## config.mk

```make
export PLATFORM = ihp-sg13g2
export DESIGN_NAME = bus_slave_resp
export DESIGN_NICKNAME = d
export VERILOG_FILES = /design/src/rtl/bus_slave_resp.sv
export SDC_FILE = /design/constraint.sdc
export NUM_CORES = 1
export LEC_CHECK = 0
export ABC_AREA = 0
export BUFFER_PORTS_ARGS = -buffer_cell sg13g2_buf_4
export CAP_MARGIN = 20
export CORE_UTILIZATION = 55
export DETAILED_ROUTE_END_ITERATION = 8
export HOLD_SLACK_MARGIN = 0.12
export PLACE_DENSITY = 0.85
export SYNTH_ARGS = -nofsm -noshare
export SYNTH_HDL_FRONTEND = slang
export SYNTH_SLANG_ARGS = --single-unit
```

## constraint.sdc

```tcl
create_clock -name clk -period 1.7 [get_ports clk]
set_input_delay 0.255 -clock clk [delete_from_list [all_inputs] [get_ports clk]]
set_output_delay 0.255 -clock clk [all_outputs]
set_load 0.03 [all_outputs]
```

## src/rtl/bus_slave_resp.sv

```systemverilog
// Bus responder for the shared 32-bit two-master bus: seven R/W registers plus a
// read-only transaction counter, completed with a sel/ack handshake after WAIT_CYCLES wait states.
module bus_slave_resp #(
    parameter logic [7:0]  BASE_ADDR   = 8'h00,
    parameter int unsigned WAIT_CYCLES = 1
) (
    input  logic        clk,
    input  logic        reset_n,
    input  logic        s_sel,
    input  logic        s_wr,
    input  logic [7:0]  s_addr,
    input  logic [31:0] s_din,
    output logic [31:0] s_dout,
    output logic        s_ack
);

    typedef enum logic [1:0] {IDLE, WAIT, ACK, DONE} state_t;

    localparam logic [3:0] WAIT_INIT = (WAIT_CYCLES == 0) ? 4'd0 : 4'(WAIT_CYCLES - 1);

    state_t      state, next_state;
    logic [3:0]  wcnt;
    logic        wr_q;
    logic [2:0]  idx_q;
    logic [31:0] din_q;
    logic [31:0] regs [7];
    logic [31:0] count;
    logic        hit;
    logic        ack_d;
    logic [31:0] dout_d;

    assign hit = s_sel && (s_addr[7:3] == BASE_ADDR[7:3]);

    always_ff @(posedge clk or negedge reset_n) begin
        if (!reset_n) state <= IDLE;
        else          state <= next_state;
    end

    // NOTE: every variable gets a default before the case so no latch is inferred.
    always_comb begin
        next_state = state;
        unique case (state)
            IDLE: if (hit) next_state = (WAIT_CYCLES == 0) ? ACK : WAIT;
            WAIT: begin
                if (!s_sel)          next_state = IDLE;
                else if (wcnt == '0) next_state = ACK;
            end
            ACK:  next_state = DONE;
            DONE: if (!s_sel) next_state = IDLE;
            default: next_state = IDLE;
        endcase
    end

    // The count read back is the pre-increment value because both update on the same edge.
    always_comb begin
        ack_d  = 1'b0;
        dout_d = '0;
        if (state == ACK) begin
            ack_d = 1'b1;
            if (!wr_q) dout_d = (idx_q == 3'd7) ? count : regs[idx_q];
        end
    end

    // NOTE: sequential state uses non-blocking assignments only, so all reads see pre-edge values.
    // NOTE: the register file is reset explicitly because reads after reset must return zero.
    always_ff @(posedge clk or negedge reset_n) begin
        if (!reset_n) begin
            wcnt   <= '0;
            wr_q   <= 1'b0;
            idx_q  <= '0;
            din_q  <= '0;
            count  <= '0;
            s_ack  <= 1'b0;
            s_dout <= '0;
            for (int i = 0; i < 7; i++) regs[i] <= '0;
        end else begin
            s_ack  <= ack_d;
            s_dout <= dout_d;
            unique case (state)
                IDLE: begin
                    if (hit) begin
                        wr_q  <= s_wr;
                        idx_q <= s_addr[2:0];
                        din_q <= s_din;
                        wcnt  <= WAIT_INIT;
                    end
                end
                WAIT: begin
                    if (wcnt != '0) wcnt <= wcnt - 4'd1;
                end
                ACK: begin
                    if (wr_q && idx_q != 3'd7) regs[idx_q] <= din_q;
                    count <= count + 32'd1;
                end
                default: ;
            endcase
        end
    end

endmodule
```

# == Yosys cells after proc, flatten, opt, wreduce, memory -nomap -nowiden ==
# Index checks and enable logic that the tools add are counted.
# op_classes
order_cmp,2
n_mux,18
n_addsub,2
n_bitwise,1
n_reduce_logical,12
eq_ne,9
# ops
cell,n
bitwise mux 224 bit,1
2-to-1 mux 32 bit,6
binary-select mux 32 bit (select 3 bit),1
demux 32 bit (select 3 bit),1
adder 32 x 1 -> 32 bit (second input constant),1
2-to-1 mux 2 bit,4
2-to-1 mux 4 bit,2
one-hot mux 2 bit (4 select lines),1
one-hot mux 4 bit (2 select lines),1
inequality test 2 bit (second input constant),3
inequality test 3 bit (second input constant),2
AND reduction 3 bit,2
logical NOT 5 bit,1
equality test 2 bit (second input constant),2
>= comparator 4 bit (second input constant),1
logical NOT 4 bit,1
less-than comparator 4 x 1 -> 1 bit (second input constant),1
NOT 3 -> 4 bit,1
AND reduction 2 bit,2
nonzero test 4 bit,1
subtractor 4 x 1 -> 4 bit (second input constant),1
equality test 3 bit (second input constant),1
logical AND 1 bit,3
equality test 2 x 1 -> 1 bit (second input constant),1
other kinds (3),3
# word_totals
elab_cells,59
input_bits,44
out_inout_bits,33
reg_bits,331

# == Logic depth before layout (Yosys ltp) ==
# Gate-level depths: netlist of the first run.
# logic_depth
depth_word,7
mapped_depth,8
ltp_nobuf,5

# == Worst setup path before layout of the first run ==
# No wires, ideal clock.
# synth_path
kind,reg2reg
startpoint,reg state[0]
endpoint,reg regs[193] (netlist bit)
t_arrival_ns,1.184
n_path_buf,3
setup_ns,0.122
required_time_ns,1.578
setup_slack_ns,0.393
synth_period_minus_slack_ns,1.307
stages_incl_launch_ff,9
path_cell_list,dfrbpq_1 buf_8 nand2b_2 inv_4 nand2_2 buf_8 nor4_2 buf_8 mux2_1
# synth_between
elab_chain_cells,2
# synth_lines
item,line_no,text
"start, declared",21,"state_t state, next_state;"
"start signal, assigned",36,else state <= next_state;
equality test 2 bit,79,unique case (state)
AND reduction 2 bit (no source line),n/a,
"end signal, assigned by index",92,if (wr_q && idx_q != 3'd7) regs[idx_q] <= din_q;
"end, declared",26,logic [31:0] regs [7];
# No other way between the ends.
# A chain may end at the register's enable or synchronous reset.

# == Worst setup path after layout of the first run ==
# layout_path
startpoint,reg idx_q[0]
endpoint,reg s_dout[4]
# layout_between
elab_chain_cells,7
elab_cells_between_ends,8
classes_between,eq/ne: 1; mux: 6; bitwise: 1
# layout_lines
item,line_no,text
"start, declared",24,logic [2:0] idx_q;
"start signal, assigned",83,idx_q <= s_addr[2:0];
NOT 3 -> 4 bit (implied by the code),60,if (!wr_q) dout_d = (idx_q == 3'd7) ? count : regs[idx_q];
binary-select mux 32 bit (select 3 bit),60,
2-to-1 mux 32 bit (implied by the code) (2 in a row),60,
2-to-1 mux 32 bit (*) (2 in a row),60,
2-to-1 mux 32 bit (*),58,if (state == ACK) begin
via dout_d[4],30,logic [31:0] dout_d;
"end signal, assigned",78,s_dout <= dout_d;
"end, declared",13,"output logic [31:0] s_dout,"
# The timed path passes the listed nets; every way through them passes the cells marked *. The select of a mux whose other input is x is not followed.

==> results of run 1 <==
==> metrics by stage <==
step	hold WS, ns	utilization
floorplan	0.256	-
global placement	0.277	0.594
detailed placement	0.277	0.594
CTS	0.129	0.655
global route	0.121	0.655
finish	0.150	0.655
==> synth_stat cells <==
library cell	count
nor4_1	55
nand2b_1	5
mux2_1	260
nor2b_1	2
xor2_1	17
nor2_2	3
nor3_1	66
or4_1	2
xnor2_1	15
or2_1	5
a221oi_1	17
nor2_1	78
dfrbpq_1	331
buf_8	8
a21oi_1	35
and3_1	21
nor3_2	2
o21ai_1	16
and4_1	9
nand3_1	13
nand3b_1	4
buf_1	83
buf_2	25
a21o_1	4
inv_1	148
nand2_2	1
and2_1	40
nand2_1	18
nand4_1	21
nand2b_2	1
inv_4	1
nor4_2	2
==> registers in the layout, summed over array words and instances, names as in the netlist <==
signal / count
regs: 224
count: 32
din_q: 32
s_dout: 32
wcnt: 4
idx_q: 3
state: 2
s_ack: 1
wr_q: 1
==> metal layers <==
layer | vias up | part of all wire | global-route usage
Metal5 | - | 0.000056 | 0
Metal4 | 2 | 0.042 | 0.00189
Metal3 | 352 | 0.45 | 0.168
Metal2 | 5135 | 0.51 | 0.263
Metal1 | 5151 | - | -
==> power by group through the flow <==
| stage | combinational (W) | clock (W) | sequential, W |
|---|---|---|---|
| floorplan | 0.00125 | 0 | 0.0117 |
| global placement | 0.00170 | 0 | 0.0120 |
| detailed placement | 0.00176 | 0 | 0.0120 |
| CTS | 0.00184 | 0.00683 | 0.0119 |
| global route | 0.00200 | 0.00709 | 0.0120 |
| finish | 0.00187 | 0.00684 | 0.0119 |
==> what timing repair did <==
| item | in CTS | in global routing |
|---|---|---|
| endpoints found under the hold margin | 34 | 0 |
| hold buffers | 34 | 0 |
| resized for setup | 0 | 0 |
==> cell type report <==
| class | count | area [um2] |
|---|---|---|
| Multi-Input combinational cell | 712 | 9270 |
| Fill cell | 2024 | 16800 |
| Clock buffer | 58 | 2430 |
| Timing Repair Buffer | 292 | 3190 |
| Sequential cell | 331 | 16200 |
| Inverter | 149 | 816 |
==> logic make-up (layout without fill, tap and decap cells) <==
group / count (synthesis) / in the layout / synth area share
AO/OA/AOI/OAI: 72 / 72 / 0.0278
XOR/XNOR: 32 / 32 / 0.0170
buffers and inverters: 265 / 499 / 0.0672
flip-flops: 331 / 331 / 0.594
multiplexers: 260 / 260 / 0.173
AND/OR/NAND/NOR: 348 / 348 / 0.122
==> worst max path at each step <==
stage	end	startpoint
after floorplan	regs[193]$_DFFE_PN0P_	state[0]$_DFFE_PN0P_
after global placement	din_q[12]$_DFFE_PN0P_	s_addr[5]
after detailed placement	din_q[12]$_DFFE_PN0P_	s_addr[5]
after CTS	s_dout[4]$_DFF_PN0_	idx_q[0]$_DFFE_PN0P_
after global routing	s_dout[4]$_DFF_PN0_	idx_q[1]$_DFFE_PN0P_
final	s_dout[4]$_DFF_PN0_	idx_q[0]$_DFFE_PN0P_
==> summary.md, run 1 <==
| Metric | Value |
|---|---|
| Status | `completed` |
| Initial core utilization | `0.561` |
| Dpl hpwl | `37.9 mm` |
| Critical path depth | `7` |
| Worst path required time | `1.89 ns` |
| Via density per instance | `slightly below 7` |
| H-Tree Depth | `3` |
| Slowest stage delay, CP | `~0.29 ns` |
| Pre-antenna DRT Iters | `4` |
| Post-CTS Setup Inserts | `0` |
| Worst-path clk slew | `0.03 ns` |
| Hold Path Depth | `2` |
| GRT Overall Usage | `0.106` |
| Cell Area, Synth | `27300 um2` |
| Switching share of power | `0.190` |
| CTS root buffer | `buf_8` |
| Setup clock skew after layout | `a little over 0.007 ns` |
| CORE AREA | `between 40000 and 50000 um2` |
| Die area | `about 66000 um2` |
| Critical Path AT | `1.76 ns` |
| Die height | `about 260 um` |
| Cells after synthesis | `1308` |
| Max Cap Violations | `0` |
| Ports | `77` |
| Worst flop-to-flop path endpoint | `s_dout[4]$_DFF_PN0_` |
| RSZ-0062 raised after global routing | `false` |
| Initial antenna violation count | `0` |
| Largest delay share family, worst path | `buffers and inverters` |
| Area growth from synthesis to layout | `16.9%` |
| Finished Cell Area | `roughly 32000 um2` |
| Share of post-route cells with drive strength above 1 | `0.119` |
| Most numerous cell on the critical path | `buf_1` |
| Biggest area consumer among synthesized cells | `dfrbpq_1` |
| Net switching power figure | `around 0.004 W` |
| Iter 0 DRT Violations | `approximately 800` |
| Final Max Tran Viols | `0` |
| Tap cells | `0` |
| Min Tclk post-route | `around 1.6 ns` |
| CTS tree | `built` |
| Routed wire length | `53.7 mm` |
| Most frequent cells in the layout | `dfrbpq_1 (331), mux2_1 (260), inv_1 (148), buf_1 (143), buf_4 (83)` |
| Metal2 wire length | `between 20 and 30 mm` |
| Commonest non-fill, non-tap cell in the layout | `dfrbpq_1` |
| Max_slew headroom | `0.838` |
| Mean Syn Cell Area | `20.9 um2` |
| Routed wl Metal3 | `24.0 mm` |
| Final Power | `about 0.021 W` |
| Power Dens Cells | `between 600 and 700 nW/um2` |
| Die width | `258 um` |
| Min-delay worst type | `input pin to flip-flop` |
| Fmax | `between 600 and 700 MHz` |
| Area contributors post-synth | `dfrbpq_1 (59%), mux2_1 (17%), inv_1 (2.9%)` |
| Clock group share of total power | `0.332` |
| Critical path endpoint category | `flip-flop` |
| Netlist cell types | `32` |
| First-pass GRT wire length | `between 80 and 90 mm` |
| Max-fanout violation count | `0` |
| Post-route setup TNS | `0 ns` |
| Vias in the first global route | `approximately 11000` |
| FF+latch count, synth | `roughly 330` |
| Worst setup margin | `0.125 ns` |
| CTS Buf Count | `51` |
| Reg2Reg Setup Slack | `between 0.1 and 0.15 ns` |
| Gate power share | `0.091` |
| HP Start | `s_addr[0]` |
| Synth warnings | `1` |
| Max clock buf depth | `3` |
| Final hold violations | `0` |
| Pin count of the biggest net entering global routing | `9` |
| Clock Latency Late Sink | `around 0.32 ns` |
| Gp weighted congestion | `0.506` |
| Placed cell area | `about 29000 um2` |
| Routed len/inst | `approximately 35 um` |
| Reg2reg start | `idx_q[0]$_DFFE_PN0P_` |
| Sequential Power Share | `0.578` |
| DRT antenna net count | `0` |
| Worst vdd rail ir drop | `slightly below 9 mV` |
| Grt ovf | `0` |
| Top-area cell type share of the netlist area | `0.594` |
| I/O Buffers | `76` |
| Post-synthesis sequential area ratio | `0.594` |
| Slowest CP cell | `buf_1` |
| DRC Markers | `0` |
| Crit-path cells | `buf_1 -> nand3b_1 -> buf_1 -> buf_1 -> nor2_1 -> nor4_1 -> a21oi_1` |
| Critical path buffers and inverters | `3` |
| Dpl ws | `slightly above 0.07 ns` |
| Std cell rows | `58` |
| Worst slew pin tran | `between 0.4 and 0.5 ns` |
| Internal power | `around 0.017 W` |
| Routed vias | `10600` |
| FF-to-FF path depth | `7` |
| Dpl cells | `between 1000 and 1500` |
| Startpoint Class | `flip-flop` |
| N_diodes | `0` |
| Clock Sinks | `331` |
| Mapped Nets | `between 1000 and 1500` |
| DR WL Metal4 | `around 2.3 mm` |
| Kind of critical path | `flip-flop to flip-flop` |
| Hold endpoint | `idx_q[0]$_DFFE_PN0P_` |
| Leak | `about 1300 nW` |
| Final setup fails | `0` |
| Worst-path maximum fanout | `8` |
| Nets | `around 1600` |
| Crit share post-route | `0.927` |
| Finished Layout Cells | `between 1500 and 2000` |
No activity file was read; power rests on OpenSTA's default activity.
==> run 2: changes to the inputs <==
==> constraint.sdc (replaced) <==
create_clock -name clk -period 1.75 [get_ports clk]
set_input_delay 0.2625 -clock clk [delete_from_list [all_inputs] [get_ports clk]]
set_output_delay 0.2625 -clock clk [all_outputs]
set_load 0.03 [all_outputs]
==> run 2 against run 1 <==
  * Clock power fell by 3.4%
  * Clock skew rose by 0.0014 ns
  * Sequential power barely moved
  * Worst setup slack improved by 0.032 ns
  * Critical path depth did not move
  * Design area fell by 0.45%
  * Register-to-register slack improved by 0.03 ns
  * Count of clock-buffer cells in the layout did not move
  * Non-clock buffer count fell by 4
  * First-iteration DRC count fell by 8.5%
  * Cell count fell by 0.26%
==> summary.md, run 2 (synthesized netlist as in run 1, its figures left out) <==
| Metric | Value |
|---|---|
| Metal2 wire length | `26.1 mm (-4.9%)` |
| DR WL Metal4 | `2.59 mm (+14%)` |
| Initial core utilization | `0.561 (unchanged)` |
| Die height | `258 um (unchanged)` |
| Largest delay share family, worst path | `buffers and inverters` |
| Multi-input logic area | `9270 um2 (unchanged)` |
| Clock Sinks | `331 (unchanged)` |
| Routed wl Metal3 | `23.0 mm (-4.1%)` |
| First-pass GRT wire length | `79.9 mm (-2.6%)` |
| Pin count of the biggest net entering global routing | `9 (unchanged)` |
| Critical path buffers and inverters | `4 (+1)` |
| Max reg flops | `224 (unchanged)` |
| Routed wire length | `51.8 mm (-3.7%)` |
| DRC Markers | `0 (unchanged)` |
| Final Max Tran Viols | `0 (unchanged)` |
| DRT antenna net count | `0 (unchanged)` |
| Gp weighted congestion | `0.492 (-2.9%)` |
| Critical path depth | `7 (unchanged)` |
| Hold Path Depth | `2 (unchanged)` |
| Routed vias | `10600 (-0.62%)` |
| Register cell area after layout | `16200 um2 (unchanged)` |
| Worst vdd rail ir drop | `10.4 mV (+21%)` |
| Power Dens Cells | `627 nW/um2 (-2.9%)` |
| Tap cells | `0 (unchanged)` |
| Most numerous cell on the critical path | `buf_1` |
| Startpoint Class | `flip-flop` |
| Slowest CP cell | `dfrbpq_1` |
| RSZ-0062 raised after global routing | `false` |
| Routed len/inst | `33.7 um (-3.4%)` |
| Initial antenna violation count | `0 (unchanged)` |
| Worst path required time | `1.93 ns (+0.04 ns)` |
| Std cell rows | `58 (unchanged)` |
| Worst slew pin tran | `0.329 ns (-0.0768 ns)` |
| I/O Buffers | `76 (unchanged)` |
| Core Util, Final | `0.652 (-0.00294)` |
| Final setup fails | `0 (unchanged)` |
| CORE AREA | `48700 um2 (unchanged)` |
| Iter 0 DRT Violations | `714 (-8.5%)` |
| Clock Latency Late Sink | `0.32 ns (about the same)` |
| Leak | `1330 nW (+0.32%)` |
| Kind of critical path | `flip-flop to flip-flop` |
| Commonest non-fill, non-tap cell in the layout | `dfrbpq_1` |
| Net switching power figure | `0.00372 W (-5.2%)` |
| Largest Register | `regs` |
| Most frequent cells in the layout | `dfrbpq_1 (331), mux2_1 (260), inv_1 (148), buf_1 (147)` |
| FF-to-FF path depth | `7 (unchanged)` |
| Sequential Power Share | `0.580 (+0.002)` |
| Max clock buf depth | `3 (unchanged)` |
| Status | `completed` |
| Vias in the first global route | `10900 (-0.32%)` |
| CTS root buffer | `buf_8` |
| Critical Path AT | `1.78 ns (+0.02 ns)` |
| Final hold violations | `0 (unchanged)` |
| Ports | `77 (unchanged)` |
| Fmax | `627 MHz (-1.2%)` |
| Fillers | `2042 (+0.89%)` |
| GRT Overall Usage | `0.103 (-0.00323)` |
| Internal power | `0.0162 W (-2.9%)` |
| Gate power share | `0.088 (-0.003)` |
| Nets | `1577 (-0.25%)` |
| Post-route setup TNS | `0 ns (unchanged)` |
| Dpl hpwl | `37.6 mm (-0.80%)` |
| Min Tclk post-route | `1.59 ns (+0.0183 ns)` |
| Setup clock skew after layout | `0.00855 ns (+0.00143 ns)` |
| H-Tree Depth | `3 (unchanged)` |
| Critical path endpoint category | `flip-flop` |
| Die width | `258 um (unchanged)` |
| Worst-path clk slew | `0.03 ns (about the same)` |
| Via density per instance | `6.88 (-0.36%)` |
| Pre-antenna DRT Iters | `5 (+1)` |
| Area growth from synthesis to layout | `16.3%` |
| Crit share post-route | `0.911 (-0.0160)` |
| Worst-path maximum fanout | `8 (unchanged)` |
| Grt ovf | `0 (unchanged)` |
| Switching share of power | `0.187 (-0.00376)` |
| Highest routed layer | `Metal5` |
| Clock group share of total power | `0.332 (about the same)` |
| Share of post-route cells with drive strength above 1 | `0.116 (-0.00229)` |
| Die area | `66500 um2 (unchanged)` |
| CTS tree | `built` |
| N_diodes | `0 (unchanged)` |
| Max-fanout violation count | `0 (unchanged)` |
| Max_slew headroom | `0.869 (+0.0306)` |
| Max Cap Violations | `0 (unchanged)` |
| Slowest stage delay, CP | `0.24 ns (-0.05 ns)` |
| CTS Buf Count | `51 (unchanged)` |
| Crit-path cells | `buf_2 -> buf_1 -> buf_1 -> buf_1 -> nor3_1 -> nor4_1 -> a21oi_1` |
| Min-delay worst type | `input pin to flip-flop` |
-- run 2: final cells by class --
type	count	share of cell area
timing repair buffer	288	0.0959
clock buffer	58	0.0766
sequential	331	0.510
inverter	149	0.0257
multi-input combinational	712	0.292
-- run 2: per-stage QoR --
stage | cells | total power [W] | setup slack (ns) | area, um2 | hold slack [ns]
2_1_floorplan | 1308 | 0.0125 | 0.443 | 27300 | 0.256
3_3_place_gp | 1450 | 0.0132 | 0.222 | 28900 | 0.271
3_5_place_dp | 1450 | 0.0133 | 0.195 | 28900 | 0.270
4_1_cts | 1530 | 0.0199 | 0.220 | 31600 | 0.120
5_1_grt | 1538 | 0.0204 | 0.0987 | 31800 | 0.123
6_report | 1538 | 0.0199 | 0.156 | 31800 | 0.148
-- run 2: final timing paths --
| path | startpoint | endpoint | slack, ns |
|---|---|---|---|
| max reg2reg | idx_q[0]$_DFFE_PN0P_ | s_dout[31]$_DFF_PN0_ | 0.16 |
| min in group asynchronous | reset_n | s_dout[28]$_DFF_PN0_ | 0.20 |
| min | s_din[7] | din_q[7]$_DFFE_PN0P_ | 0.15 |
| max | idx_q[0]$_DFFE_PN0P_ | s_dout[31]$_DFF_PN0_ | 0.16 |
| min reg2reg | count[31]$_DFFE_PN0P_ | count[31]$_DFFE_PN0P_ | 0.28 |
| max in group asynchronous | reset_n | regs[69]$_DFFE_PN0P_ | 0.87 |
-- run 2: worst register-to-register path, stage delays in order (launching register included) --
cell and delay, ns:
dfrbpq_1 0.24, buf_2 0.15, buf_1 0.21, buf_1 0.23
buf_1 0.21, nor3_1 0.10, nor4_1 0.22, a21oi_1 0.12
-- run 2: per-layer routing --
metal / GRT usage / vias to the layer above
Metal3: 0.164 / 385
Metal1: - / 5166
Metal2: 0.252 / 5017
Metal5: 0 / -
Metal4: 0.00463 / 6
-- run 2: repair_timing --
action,CTS,global route
resized for setup,0,0
endpoints found under the hold margin,22,8
hold buffers,22,8
setup buffers,0,0
-- run 2: power by group through the flow --
stage                     Sequential [W]  Clock [W]  Combinational (W)
final                             0.0116    0.00661            0.00176
after global routing              0.0116    0.00686            0.00188
after CTS                         0.0116    0.00661            0.00172
after detailed placement          0.0116          0            0.00167
after global placement            0.0116          0            0.00162
after floorplan                   0.0113          0            0.00122
==> run 3: changes to the inputs <==
--- a/config.mk
+++ b/config.mk
@@ -8,10 +8,11 @@
 export ABC_AREA = 0
 export BUFFER_PORTS_ARGS = -buffer_cell sg13g2_buf_4
 export CAP_MARGIN = 20
-export CORE_UTILIZATION = 55
+export CORE_UTILIZATION = 54
 export DETAILED_ROUTE_END_ITERATION = 8
 export HOLD_SLACK_MARGIN = 0.12
-export PLACE_DENSITY = 0.85
+export PLACE_DENSITY = 0.87
+export SLEW_MARGIN = 25
 export SYNTH_ARGS = -nofsm -noshare
 export SYNTH_HDL_FRONTEND = slang
 export SYNTH_SLANG_ARGS = --single-unit
==> constraint.sdc (replaced) <==
create_clock -name clk -period 1.3 [get_ports clk]
set_input_delay 0.195 -clock clk [delete_from_list [all_inputs] [get_ports clk]]
set_output_delay 0.195 -clock clk [all_outputs]
set_load 0.005 [all_outputs]
==> run 3 against run 2 <==
  * Critical endpoint is now count[27]$_DFFE_PN0P_
  * Utilization is 1.2 points higher
  * Die area is 1.6% higher
  * Critical path type unchanged
  * Largest power group unchanged
  * Design area is 4.7% higher
==> summary.md, run 3 (synthesized netlist as in run 1, its figures left out) <==
| Metric | Value |
|---|---|
| Sequential Power Share | `0.570 (-0.010)` |
| H-Tree Depth | `3 (unchanged)` |
| Largest Register | `regs` |
| Nets | `1641 (+4.1%)` |
| Gate power share | `0.102 (+0.014)` |
| Critical path endpoint category | `flip-flop` |
| Worst-path clk slew | `0.03 ns (about the same)` |
| Power Dens Cells | `819 nW/um2 (+31%)` |
| Die width | `260 um (+0.80%)` |
| Max reg flops | `224 (unchanged)` |
| Net switching power figure | `0.00514 W (+38%)` |
| Fmax | `772 MHz (+23%)` |
| Status | `completed` |
| Dpl hpwl | `39.6 mm (+5.2%)` |
| Clock Latency Late Sink | `0.32 ns (about the same)` |
| Routed wire length | `55.7 mm (+7.7%)` |
| Final setup fails | `0 (unchanged)` |
| Max Cap Violations | `0 (unchanged)` |
| Routed vias | `10900 (+3.5%)` |
| HP Start | `s_sel` |
| Worst slew pin tran | `0.286 ns (-0.0435 ns)` |
| Min-delay worst type | `input pin to flip-flop` |
| Clock Sinks | `331 (unchanged)` |
| Grt ovf | `0 (unchanged)` |
| Final Power | `0.0272 W (+37%)` |
| CP startpoint | `count[9]$_DFFE_PN0P_` |
| Share of post-route cells with drive strength above 1 | `0.174 (+0.0578)` |
| Max_slew headroom | `0.886 (+0.0174)` |
| N_diodes | `0 (unchanged)` |
| CTS Buf Count | `51 (unchanged)` |
| Startpoint Class | `flip-flop` |
| Gp weighted congestion | `0.493 (+0.39%)` |
| CTS root buffer | `buf_8` |
| Final Max Tran Viols | `0 (unchanged)` |
| Crit share post-route | `0.997 (+0.0860)` |
| Worst path required time | `1.49 ns (-0.44 ns)` |
| Die height | `260 um (+0.80%)` |
| CTS tree | `built` |
| Max clock buf depth | `3 (unchanged)` |
| Pre-antenna DRT Iters | `5 (unchanged)` |
| Min Tclk post-route | `1.30 ns (-0.298 ns)` |
| Routed len/inst | `34.8 um (+3.4%)` |
| DRT antenna net count | `0 (unchanged)` |
| Pin count of the biggest net entering global routing | `9 (unchanged)` |
| Kind of critical path | `flip-flop to flip-flop` |
| Worst-path maximum fanout | `7 (-1)` |
| Reg2reg start | `count[9]$_DFFE_PN0P_` |
| Register cell area after layout | `16200 um2 (about the same)` |
| DRC Markers | `0 (unchanged)` |
| Max-fanout violation count | `0 (unchanged)` |
| Die area | `67600 um2 (+1.6%)` |
| Area growth from synthesis to layout | `21.8%` |
| Worst vdd rail ir drop | `20.0 mV (+91%)` |
| Std cell rows | `59 (+1.7%)` |
| Switching share of power | `0.189 (+0.00225)` |
| Leak | `1360 nW (+2.8%)` |
| CORE AREA | `50100 um2 (+2.8%)` |
| Commonest non-fill, non-tap cell in the layout | `dfrbpq_1` |
| Initial antenna violation count | `0 (unchanged)` |
| Internal power | `0.0221 W (+36%)` |
| Tap cells | `0 (unchanged)` |
| Min Hold Slack | `0.133 ns (-0.0148 ns)` |
| Setup clock skew after layout | `0.00874 ns (+0.000194 ns)` |
| Initial core utilization | `0.545 (-0.0154)` |
| Fillers | `2023 (-0.93%)` |
| GRT Overall Usage | `0.106 (+0.00306)` |
| Via density per instance | `6.83 (-0.62%)` |
| Vias in the first global route | `11300 (+3.1%)` |
| Clock group share of total power | `0.328 (-0.004)` |
| Most frequent cells in the layout | `dfrbpq_1 (330), mux2_1 (260), inv_1 (148), buf_1 (117), buf_4 (110)` |
| Multi-input logic area | `9360 um2 (+0.96%)` |
| Iter 0 DRT Violations | `816 (+14%)` |
| Final hold violations | `0 (unchanged)` |
| RSZ-0062 raised after global routing | `true` |
| First-pass GRT wire length | `84.7 mm (+6.0%)` |
| Ports | `77 (unchanged)` |
| Critical Path AT | `1.48 ns (-0.30 ns)` |
| I/O Buffers | `76 (unchanged)` |
run 3: cell types whose count changed in the layout (fill, tap and decap cells not counted), moves of 3 or more:
cell / change
buf_2: +28
buf_8: +22
buf_4: +32
nor4_1: -6
buf_16: +6
buf_1: -30
nor2_1: -3
nor2_2: +3
dlygate4sd3_1: +6
nor4_2: +6
run 3: worst max-delay path, stage by stage (launching register included):
cell      delay, ns
dfrbpq_1       0.25
nand3_1        0.16
or2_1          0.22
buf_1          0.17
nor4_1         0.22
xor2_1         0.16
run 3: power groups by stage:
stage / combinational, W / clock, W / sequential (W)
finish: 0.00279 / 0.00893 / 0.0155
global route: 0.00299 / 0.00928 / 0.0156
CTS: 0.00263 / 0.00893 / 0.0155
detailed placement: 0.00251 / 0 / 0.0156
global placement: 0.00244 / 0 / 0.0156
floorplan: 0.00164 / 0 / 0.0152
run 3: stage by stage:
step	TNS (ns)	worst slack [ns]	cells	instance area [um2]	util
after CTS	0	0.00155	1586	32900	0.657
final	0	0.00439	1602	33300	0.664
after floorplan	-0.394	-0.00657	1308	27300	-
after global routing	-0.408	-0.0871	1602	33300	0.664
after detailed placement	-0.600	-0.102	1490	29900	0.596
after global placement	-0.0154	-0.0154	1489	29800	0.596
run 3: per-layer routing:
| layer | vias to the layer above | global-route usage | routed length, um |
|---|---|---|---|
| Metal1 | 5293 | - | - |
| Metal2 | 5211 | 0.264 | 28000 |
| Metal3 | 436 | 0.167 | 24700 |
| Metal5 | - | 0 | 33 |
| Metal4 | 6 | 0.00248 | 3030 |
run 3: final timing paths:
check	end	slack, ns	depth (start not counted)
setup / recovery	count[27]$_DFFE_PN0P_	0.004	5
hold / removal	state[0]$_DFFE_PN0P_	0.13	3
setup reg to reg	count[27]$_DFFE_PN0P_	0.004	5
hold reg to reg	count[20]$_DFFE_PN0P_	0.29	1
max in group asynchronous	s_ack$_DFF_PN0_	0.56	4
min in group asynchronous	regs[158]$_DFFE_PN0P_	0.21	2
run 3: cell type report:
cell class,count,area share
clock buffers,58,0.0732
multi-input cells,712,0.281
repair buffers,352,0.133
inverters,149,0.0245
flip-flops and latches,331,0.488
run 3: timing repair:
| item | in CTS | in global routing |
|---|---|---|
| pin swaps | 1 | 4 |
| cloned | 0 | 0 |
| setup endpoints to repair | 25 | 154 |
| endpoints found under the hold margin | 36 | 0 |
| gates resized for setup | 8 | 41 |
| setup buffers | 2 | 16 |
| hold buffers | 36 | 0 |
